## config.mk

```make
export PLATFORM = asap7
export DESIGN_NAME = prom_fetch_arbiter
export DESIGN_NICKNAME = d
export VERILOG_FILES = /design/src/rtl/prom_fetch_arbiter.sv
export SDC_FILE = /design/constraint.sdc
export NUM_CORES = 1
export LEC_CHECK = 0
export ABC_AREA = 0
export BUFFER_PORTS_ARGS = -buffer_cell BUFx2_ASAP7_75t_R
export CORE_MARGIN = 1
export CORE_UTILIZATION = 37
export CORNER = TC
export DETAILED_ROUTE_END_ITERATION = 10
export GPL_TIMING_DRIVEN = 0
export SYNTH_ARGS = -nofsm -noshare
export SYNTH_HDL_FRONTEND = slang
export SYNTH_SLANG_ARGS = --single-unit
```

## constraint.sdc

```tcl
# times in ps, capacitances in fF
create_clock -name CLK -period 614 [get_ports CLK]
set_input_delay 30.7 -clock CLK [delete_from_list [all_inputs] [get_ports CLK]]
set_output_delay 30.7 -clock CLK [all_outputs]
set_load 1 [all_outputs]
```

## src/rtl/prom_fetch_arbiter.sv

```systemverilog
// Shares the single-port program ROM between a prefetching instruction stream
// and a data-read port, one access per clock, with PC redirect flushing.
module prom_fetch_arbiter #(
    parameter int          DEPTH    = 2,
    parameter logic [15:0] RESET_PC = 16'h0000
) (
    input  logic        CLK,
    input  logic        RST,
    output logic [15:0] rom_addr,
    input  logic [31:0] rom_data,
    input  logic        pc_load,
    input  logic [15:0] pc_value,
    output logic        instr_valid,
    output logic [31:0] instr_data,
    output logic [15:0] instr_addr,
    input  logic        instr_ready,
    input  logic        rd_req,
    input  logic [15:0] rd_addr,
    output logic        rd_ack,
    output logic [31:0] rd_data
);
    localparam int AW = $clog2(DEPTH);
    localparam int CW = $clog2(DEPTH + 1);

    typedef enum logic [1:0] {G_IDLE, G_FETCH, G_DATA} grant_e;

    logic [15:0]   fetch_pc_q;
    logic [15:0]   mem_addr_q [DEPTH];
    logic [31:0]   mem_data_q [DEPTH];
    logic [AW-1:0] wr_ptr_q, rd_ptr_q;
    logic [CW-1:0] count_q, occ;
    logic          last_data_q, rd_ack_q;
    logic [31:0]   rd_data_q, hold_data_q;
    logic [15:0]   hold_addr_q;
    grant_e        grant;
    logic          pop, push, fetch_want, data_want;

    // Slot arbitration: data wins ties unless the FIFO is dry and data had the last slot.
    always_comb begin
        pop        = instr_valid && instr_ready;
        occ        = count_q - CW'(pop);
        fetch_want = !pc_load && (int'(occ) < DEPTH);
        data_want  = rd_req && !rd_ack_q;
        grant      = G_IDLE;
        if (data_want && fetch_want)
            grant = (count_q == '0 && last_data_q) ? G_FETCH : G_DATA;
        else if (data_want)
            grant = G_DATA;
        else if (fetch_want)
            grant = G_FETCH;
        push = (grant == G_FETCH);
    end

    assign rom_addr    = (grant == G_DATA) ? rd_addr : fetch_pc_q;
    assign instr_valid = (count_q != '0);
    assign instr_data  = instr_valid ? mem_data_q[rd_ptr_q] : hold_data_q;
    assign instr_addr  = instr_valid ? mem_addr_q[rd_ptr_q] : hold_addr_q;
    // A read whose ack cycle coincides with reset is dropped.
    assign rd_ack      = rd_ack_q && !RST;
    assign rd_data     = rd_data_q;

    always_ff @(posedge CLK) begin
        if (!RST && push) begin
            mem_addr_q[wr_ptr_q] <= fetch_pc_q;
            mem_data_q[wr_ptr_q] <= rom_data;
        end
    end

    always_ff @(posedge CLK) begin
        if (RST) begin
            fetch_pc_q  <= RESET_PC;
            wr_ptr_q    <= '0;
            rd_ptr_q    <= '0;
            count_q     <= '0;
            last_data_q <= 1'b0;
            rd_ack_q    <= 1'b0;
            rd_data_q   <= '0;
            hold_data_q <= '0;
            hold_addr_q <= '0;
        end else begin
            rd_ack_q <= (grant == G_DATA);
            if (grant == G_DATA)
                rd_data_q <= rom_data;
            if (grant != G_IDLE)
                last_data_q <= (grant == G_DATA);
            if (instr_valid) begin
                hold_data_q <= mem_data_q[rd_ptr_q];
                hold_addr_q <= mem_addr_q[rd_ptr_q];
            end
            if (pc_load) begin
                fetch_pc_q <= pc_value;
                wr_ptr_q   <= '0;
                rd_ptr_q   <= '0;
                count_q    <= '0;
            end else begin
                if (push) begin
                    wr_ptr_q   <= wr_ptr_q + AW'(1);
                    fetch_pc_q <= fetch_pc_q + 16'd1;
                end
                if (pop)
                    rd_ptr_q <= rd_ptr_q + AW'(1);
                count_q <= count_q + CW'(push) - CW'(pop);
            end
        end
    end
endmodule

```

==> results of run 1 <==
## where the power goes
| group | leakage [nW] | switching [mW] | total (mW) | internal (mW) |
|---|---|---|---|---|
| logic | 93.8 | 0.112 | 0.259 | 0.147 |
| registers | 45.0 | 0.0331 | 0.529 | 0.496 |
| clock network | 8.01 | 0.145 | 0.314 | 0.169 |
## cell families (layout without fill, tap and decap cells)
kind of cell,count (synthesis),in the layout,synth area share [%]
xor gates and xnor gates,14,14,1.76
DFF,199,199,45.6
AOI/OAI and AO/OA,307,307,24.5
buffers and inverters,218,533,9.50
and+or+nand+nor,268,268,18.7
## worst max-delay path: stages, from the launching register on
cell	delay, ps
DFFHQNx1	69
AND2x2	36
INVx2	20
OR4x1	57
BUFx3	37
BUFx2	39
AND3x1	26
AO21x1	22
BUFx2	20
## metal layers
layer	wire [um]	vias to the layer above	GRT usage, %
M1	-	3884	-
M2	1360	5268	21.2
M3	1510	465	18.1
M4	217	106	2.51
M5	91	0	2.40
M6	0	0	0
M7	0	-	0
## sequential cells by signal, summed over array words and instances, names as in the netlist, named ones only
name	cells
hold_addr_q	16
fetch_pc_q	16
last_data_q	1
rd_ack_q	1
count_q	2
mem_data_q	64
hold_data_q	32
rd_data	32
mem_addr_q	32
wr_ptr_q	1
rd_ptr_q	1
## worst paths after layout
path / end / from / slack [ps] / cells after the start
max reg2reg: mem_data_q[0][8]$_DFFE_PP_ / count_q[0]$_SDFF_PP0_ / 271 / 9
min reg2reg: mem_addr_q[0][4]$_DFFE_PP_ / mem_addr_q[0][4]$_DFFE_PP_ / 54 / 1
min: last_data_q$_SDFFE_PP0P_ / pc_load / 4 / 4
max: rom_addr[3] / count_q[0]$_SDFF_PP0_ / 166 / 8
## stage by stage
step / power, mW / area [sq um]
5_1_grt: 1.13 / 158
4_1_cts: 1.10 / 157
3_5_place_dp: 0.784 / 143
2_1_floorplan: 0.727 / 127
3_3_place_gp: 0.783 / 143
6_report: 1.10 / 158
## layout by cell type, fill, tap and decap left out, drive strengths merged
cell	instances
AND2	87
OA31	1
AND3	12
AOI211	1
OR4	12
AO32	6
OR2	22
OA21	65
OAI21	1
XNOR2	5
NOR3	1
NOR2	36
CKINVDC	1
INV	146
OR3	7
AO21	133
AO22	1
BUF	386
NAND2	86
XOR2	9
OA211	86
AND4	2
AOI21	13
OR5	3
DFFHQN	199
## cells in the mapped netlist, types with 2 or more instances
library cell	instances
OR2x2	22
AND2x2	87
BUFx6f	2
OA211x2	86
AND3x1	12
OR3x1	7
OR5x1	3
NOR2x1	36
OR4x1	12
DFFHQNx1	199
AO32x1	6
AND4x1	2
AOI21x1	13
BUFx3	4
XNOR2x2	5
BUFx2	72
OA21x2	65
INVx1	138
AO21x1	133
NAND2x1	86
XOR2x2	9
## repair_timing
item	in CTS	in global routing
endpoints found under the hold margin	114	15
hold buffers	107	15
gates resized for setup	0	0
## final cells by class
| cell class | count | area, sq um |
|---|---|---|
| Fill cell | 1839 | 182 |
| Buffer | 79 | 6.01 |
| Clock inverter | 8 | 0.919 |
| Inverter | 139 | 6.09 |
| Timing Repair Buffer | 287 | 20.9 |
| Clock buffer | 20 | 4.68 |
| Tap cell | 136 | 3.97 |
| Multi-Input combinational cell | 589 | 57.2 |
| Sequential cell | 199 | 58.0 |
==> results.cfg, run 1 <==
[hold_path]
min_path_type = in2reg

[clock_tree]
htreeDepth = 4
cts_tree = done
cts_setup_buffers = 0
root_buffer = BUFx4
clk_latency_ps = 88
clk_pin_slew_worst_paths_ps = 18
cts_made_buffers = 17
clock_path_buffers = 2
clkSinkCount = 199

[timing]
setup_tns_ps = 0
rsz0062_at_grt = false
clock_skew_ps = 6.12
max_freq_mhz = 2230
max-slew-margin-rel_pct = 73.7
fin_crit_sh_pct = 73.0
finalHoldViolCount = 0
final-setup-viol-count = 0
setup_ws_ps = 166
whs_ps = 3.61
worst_pin_slew_ps = 84.3
slew_viol_final = 0
min_period_ps = 448

[place]
placedCellCount = 1307
place.gp.congestion = 0.535
io_buffers = 165
place_ws_ps = 261
place_hpwl_um = 2260

[worst_setup_path]
worst_setup_path_start_kind = flop
crit_fanout = 10
worstPathArrival_ps = 417
worstPathRequired_ps = 583
crit_type = reg2out
critPathCaptureType = primary output

[synthesis]
synth_flop_cell = DFFHQNx1
syn_avg_cell_area_sq_um = 0.127
syn-instance-count = 1006
syn_area_sq_um = 127
netlist.area_leader.share_pct = 45.6
syn-num-nets = 1075
async_flop_share_pct = 0
synth-seq-cells = 199
netlist_top_cells_area = DFFHQNx1 46%, AO21x1 9.1%, OA211x2 7.9%, AND2x2 6.0%, NAND2x1 5.9%
yosys.area.top_type = DFFHQNx1
synth_sequential_area_ratio_pct = 45.6
yosys_warnings = 1
synth.distinct_cells = 28

[die]
die_area_sq_um = 422
core_sq_um = 340
boundaryPins = 167
start_util_pct = 37.4
dieWidth_um = 20.6
fp.dieH_um = 20.6
std_cell_rows = 68

[detailed_routing]
drt_iter0_drc = 189
detail_route.wl_per_cell_um = 2.19
drc_errors = 0
first_pass_iters = 2
vias_per_cell = 6.67
num_vias = 9723
wirelength_um = 3190
drtAntennaViolNets = 0

[power]
powerDensity_mw_per_mm2 = 6980
power_leakage_nw = 147
peakVddDrop_uv = 2120

[cells_and_area]
fin_cells = 1457
final_core_util_pct = 46.4
antenna_cells = 0
finalNetCount = 1381
drive_gt1_share_pct = 50.7
area_growth_pct = 23.9

[run_status]
status = complete, no violations

[run]
cap_violations = 0

[global_routing]
grt_use_total_pct = 9.09
grt_max_degree = 17
grt-ovfl-total = 0
grt_pass1_wl_um = 4860
grt_pass1_vias = 9186
No activity file was read; power rests on OpenSTA's default activity.
==> run 2, diff against run 1 <==
ABC_AREA = 1   (was 0)
clock period = 460 ps   (was 614 ps; I/O delays follow)
==> results.cfg, run 2 <==
[global_routing]
grt_pass1_vias = 9486
grt_use_total_pct = 8.83
grt-ovfl-total = 0
grt_max_degree = 18
grt_pass1_wl_um = 5020

[cells_and_area]
layout_common_cells = 395 x BUFx2, 199 x DFFHQNx1, 177 x NAND2x1
finalNetCount = 1493
multi_input_area_sq_um = 64.3
antenna_cells = 0
drive_gt1_share_pct = 44.0
num-fill-cells = 1958
layout.area.seq_sq_um = 58.0
largest_reg_flops = 64
layout_commonest_cell = BUFx2
largest-register = mem_data_q
area_growth_pct = 25.5
final_core_util_pct = 47.5

[clock_tree]
clock_path_buffers = 2
cts_made_buffers = 17
clkSinkCount = 199
cts_setup_buffers = 0
htreeDepth = 4
clk_latency_ps = 88
clk_pin_slew_worst_paths_ps = 20
root_buffer = BUFx4
cts_tree = done

[timing]
finalHoldViolCount = 0
max-slew-margin-rel_pct = 75.2
worst_pin_slew_ps = 79.4
clock_skew_ps = 6.66
fin_crit_sh_pct = 92.8
setup_tns_ps = 0
rsz0062_at_grt = false
max_freq_mhz = 2340
slew_viol_final = 0
final-setup-viol-count = 0
min_period_ps = 427

[die]
die_area_sq_um = 452
dieWidth_um = 21.2
std_cell_rows = 70
start_util_pct = 37.8
boundaryPins = 167
fp.dieH_um = 21.2
core_sq_um = 362

[power]
p_sw_share_pct = 29.8
powerDensity_mw_per_mm2 = 8950
combPwrFrac_pct = 26.4
peakVddDrop_uv = 2930
intPower_mw = 1.08
power.share.clock_pct = 28.5
power_leakage_nw = 153
switchingPower_mw = 0.459
p_seq_share_pct = 45.0

[worst_setup_path]
r2r-start = count_q[0]$_SDFF_PP0_
cp-startpoint = count_q[0]$_SDFF_PP0_
crit_fanout = 10
crit_type = reg2out
worst_setup_path_start_kind = flop
crit_family = buffers and inverters
worst_r2r_path_depth = 8
worstPathRequired_ps = 437
critPathCaptureType = primary output
cp_num_buf_inv = 4
crit_path_frequent_cell = BUFx2
crit_cells = 8
critPathMaxStageDelay_ps = 73
path_cells = NAND2x2, NOR2x1, AO21x1, BUFx2, BUFx3, BUFx2, OA21x2, BUFx2
timing.rr.end = rd_data[17]$_SDFFE_PP0P_
worstPathArrival_ps = 404
crit_slowest_cell = DFFHQNx1
worstSetupEndpoint = rom_addr[11]
r2r_setup_slack_ps = 137

[detailed_routing]
topRoutingLayerUsed = M5
first_pass_iters = 4
vias_per_cell = 6.37
wl_m3_um = 1550
drtAntennaViolNets = 0
wl_m4_um = 211
m2_length_um = 1380
wirelength_um = 3240
detail_route.wl_per_cell_um = 2.05
drt_iter0_drc = 107
num_vias = 10100
drc_errors = 0

[run_status]
status = complete, no violations

[synthesis]
syn_avg_cell_area_sq_um = 0.129
synth_flop_cell = DFFHQNx1
yosysMostFrequentCell = DFFHQNx1
synth_sequential_area_ratio_pct = 42.3
async_flop_share_pct = 0
syn_area_sq_um = 137
yosys.area.top_type = DFFHQNx1
synth-seq-cells = 199
netlist.area_leader.share_pct = 42.3
netlist_top_cells_area = DFFHQNx1 42%, NAND2x1 11%, OA21x2 8.3%, OAI21x1 7.8%, AOI22x1 5.6%
synth_common_cells = 199 x DFFHQNx1, 177 x NAND2x1, 166 x INVx1
synth.distinct_cells = 23
syn-instance-count = 1064
syn-num-nets = 1133
yosys_warnings = 1

[place]
io_buffers = 165
place_hpwl_um = 2290
place.gp.congestion = 0.539

[run]
cap_violations = 0

[hold_path]
min_path_type = in2reg
run 2: worst register-to-register path, stage delays in order (launching register included):
cell      delay (ps)
DFFHQNx1          74
NAND2x2           26
NOR2x1            20
AO21x1            21
BUFx2             31
BUFx3             40
BUFx2             45
OA21x2            33
BUFx2             17
run 2: what timing repair did:
item	CTS	global route
hold buffers	176	0
hold endpoints to repair	118	0
setup endpoints to repair	0	0
gates resized for setup	0	0
run 2: how the worst min path moves through the flow:
stage	startpoint	end	slack [ps]	cells past startpoint
2_1_floorplan	pc_value[6]	fetch_pc_q[6]$_SDFFE_PP0P_	30	2
5_1_grt	pc_value[10]	fetch_pc_q[10]$_SDFFE_PP0P_	0.08	6
6_report	pc_value[11]	fetch_pc_q[11]$_SDFFE_PP0P_	4	6
3_3_place_gp	pc_value[8]	fetch_pc_q[8]$_SDFFE_PP0P_	49	3
4_1_cts	pc_value[10]	fetch_pc_q[10]$_SDFFE_PP0P_	0.6	6
3_5_place_dp	pc_value[8]	fetch_pc_q[8]$_SDFFE_PP0P_	49	3
run 2: layer usage:
metal	track usage (%)	vias up
M1	-	4090
M2	20.7	5438
M3	17.7	417
M4	2.29	106
M5	2.29	0
M6	0	0
M7	0	-
run 2: kinds of logic after synthesis:
| group | share of synthesized area [%] |
|---|---|
| buffers and inverters | 10.8 |
| AND/OR/NAND/NOR | 18.5 |
| XOR/XNOR | 0.585 |
| AO/OA/AOI/OAI | 27.8 |
| flip-flops | 42.3 |
run 2: per-stage QoR:
stage	std cells	setup slack, ps	hold WS (ps)	total power, mW	cell area (sq um)
2_1_floorplan	1064	186	29.7	1.01	137
3_3_place_gp	1369	125	49.0	1.09	153
3_5_place_dp	1369	126	48.6	1.09	153
4_1_cts	1577	27.4	0.626	1.55	172
5_1_grt	1577	11.1	0.0751	1.59	172
6_report	1577	33.3	3.98	1.54	172
run 2: layout make-up:
| cell class | instances | area share [%] |
|---|---|---|
| clock inverters | 8 | 0.618 |
| multi-input cells | 615 | 37.3 |
| inverters | 167 | 4.25 |
| clock buffers | 24 | 2.91 |
| repair buffers | 341 | 14.4 |
| plain buffers | 83 | 4.35 |
| flip-flops and latches | 199 | 33.7 |
| well taps | 140 | 2.37 |
run 2: power groups by stage:
stage | Clock (mW) | Combinational, mW | Sequential [mW]
final | 0.439 | 0.407 | 0.694
after global placement | 0 | 0.379 | 0.713
after detailed placement | 0 | 0.380 | 0.714
after floorplan | 0 | 0.298 | 0.709
after CTS | 0.444 | 0.411 | 0.695
after global routing | 0.458 | 0.432 | 0.698
==> run 3, diff against run 2 <==
--- a/config.mk
+++ b/config.mk
@@ -13,2 +13,3 @@
 export DETAILED_ROUTE_END_ITERATION = 10
+export GPL_ROUTABILITY_DRIVEN = 0
 export GPL_TIMING_DRIVEN = 0
==> constraint.sdc (replaced) <==
# times in ps, capacitances in fF
create_clock -name CLK -period 460 [get_ports CLK]
set_input_delay 46 -clock CLK [delete_from_list [all_inputs] [get_ports CLK]]
set_output_delay 46 -clock CLK [all_outputs]
set_load 1 [all_outputs]
==> results.cfg, run 3 (synthesis results as in run 2) <==
[timing]
min_period_ps = 436
worst_pin_slew_ps = 81.0
slew_viol_final = 0
setup_ws_ps = 24.2
finalHoldViolCount = 0
fin_crit_sh_pct = 94.7
rsz0062_at_grt = false
final-setup-viol-count = 0
max_freq_mhz = 2290
max-slew-margin-rel_pct = 74.7
clock_skew_ps = 6.85
setup_tns_ps = 0

[die]
dieWidth_um = 21.2
boundaryPins = 167
fp.dieH_um = 21.2
die_area_sq_um = 452
std_cell_rows = 70
core_sq_um = 362
start_util_pct = 37.8

[detailed_routing]
drtAntennaViolNets = 0
first_pass_iters = 3
num_vias = 9711
detail_route.wl_per_cell_um = 2.12
drc_errors = 0
drt_iter0_drc = 109
vias_per_cell = 6.51
wirelength_um = 3170

[place]
dpl_cell_area_sq_um = 153
place_hpwl_um = 2290
io_buffers = 165
place_ws_ps = 103
placedCellCount = 1369

[power]
powerDensity_mw_per_mm2 = 9190
peakVddDrop_uv = 2910
power_leakage_nw = 147

[clock_tree]
clkSinkCount = 199
cts_made_buffers = 17
root_buffer = BUFx4
clk_latency_ps = 89
clock_path_buffers = 2
cts_tree = done
post_cts_resized = 0
htreeDepth = 4
clk_pin_slew_worst_paths_ps = 21

[worst_setup_path]
crit_path_frequent_cell = BUFx2
worstSetupEndpoint = rom_addr[11]
crit_cells = 8
worstPathRequired_ps = 414
crit_type = reg2out
path_cells = NAND2x1, AOI21x1, AO21x1, BUFx2, BUFx3, BUFx2, OA21x2, BUFx2
crit_fanout = 10
timing.rr.end = fetch_pc_q[10]$_SDFFE_PP0P_
worst_r2r_path_depth = 7
r2r-start = fetch_pc_q[1]$_SDFFE_PP0P_
worstPathArrival_ps = 390
crit_slowest_cell = DFFHQNx1
crit_family = buffers and inverters
critPathCaptureType = primary output
r2r_setup_slack_ps = 161
worst_setup_path_start_kind = flop
cp-startpoint = count_q[0]$_SDFF_PP0_
cp_num_buf_inv = 4
critPathMaxStageDelay_ps = 67

[global_routing]
grt_pass1_wl_um = 4890
grt-ovfl-total = 0
grt_pass1_vias = 9122
grt_max_degree = 18
grt_use_total_pct = 8.63

[hold_path]
min_path_type = in2reg

[cells_and_area]
layout_commonest_cell = BUFx2
largest-register = mem_data_q
layout_common_cells = 306 x BUFx2, 199 x DFFHQNx1, 177 x NAND2x1
design_area_sq_um = 166
finalNetCount = 1407
fin_cells = 1491
antenna_cells = 0
num-fill-cells = 1941
drive_gt1_share_pct = 40.4
area_growth_pct = 21.0
largest_reg_flops = 64

[run_status]
status = complete, no violations

[run]
cap_violations = 0
run 3: report_power, final:
| group | internal (mW) | switching [mW] |
|---|---|---|
| clock network | 0.238 | 0.201 |
| registers | 0.652 | 0.0416 |
| logic | 0.179 | 0.212 |
| total | 1.07 | 0.455 |
run 3: area by class of cell:
type | instances | area (sq um) | share of cell area (%)
Buffer | 83 | 7.49 | 4.52
Sequential cell | 199 | 58.0 | 35.0
Inverter | 167 | 7.32 | 4.41
Timing Repair Buffer | 255 | 18.6 | 11.2
Clock buffer | 24 | 5.00 | 3.01
Clock inverter | 8 | 1.06 | 0.642
Tap cell | 140 | 4.08 | 2.46
Multi-Input combinational cell | 615 | 64.3 | 38.7
run 3: worst min path at each step:
stage                                            from  slack (ps)  depth (start not counted)                          end
final                                     rom_data[7]           4                          4   mem_data_q[1][7]$_DFFE_PP_
after global routing                      rom_data[7]         0.1                          4   mem_data_q[1][7]$_DFFE_PP_
after CTS                                 rom_data[7]         0.6                          4   mem_data_q[1][7]$_DFFE_PP_
after detailed placement   mem_addr_q[1][4]$_DFFE_PP_          53                          1   mem_addr_q[1][4]$_DFFE_PP_
after global placement     mem_addr_q[1][6]$_DFFE_PP_          53                          1   mem_addr_q[1][6]$_DFFE_PP_
after floorplan           mem_addr_q[1][14]$_DFFE_PP_          51                          1  mem_addr_q[1][14]$_DFFE_PP_
run 3: repair_timing:
action,4_1_cts,5_1_grt
endpoints found under the hold margin,112,0
hold buffers,87,0
setup buffers,0,3
setup endpoints to repair,0,16
run 3: metal layers:
| layer | up-vias | routed length [um] | GRT usage (%) |
|---|---|---|---|
| M7 | - | 0 | 0 |
| M6 | 0 | 0 | 0 |
| M5 | 0 | 101 | 2.36 |
| M4 | 108 | 212 | 2.42 |
| M3 | 407 | 1490 | 17.0 |
| M2 | 5278 | 1360 | 20.4 |
| M1 | 3918 | - | - |
run 3: stage by stage:
stage                     total power [mW]  hold WS [ps]  util, %
after floorplan                       1.01          51.3        -
after global placement                1.09          52.6     42.3
after detailed placement              1.09          53.0     42.3
after CTS                             1.53         0.554     45.7
after global routing                  1.57         0.115     45.8
final                                 1.52          3.96     45.8
run 3: tightest hold or removal path, cell delays in order:
cell and delay (ps):
BUFx2 15, BUFx2 19, INVx1 15, OAI21x1 10
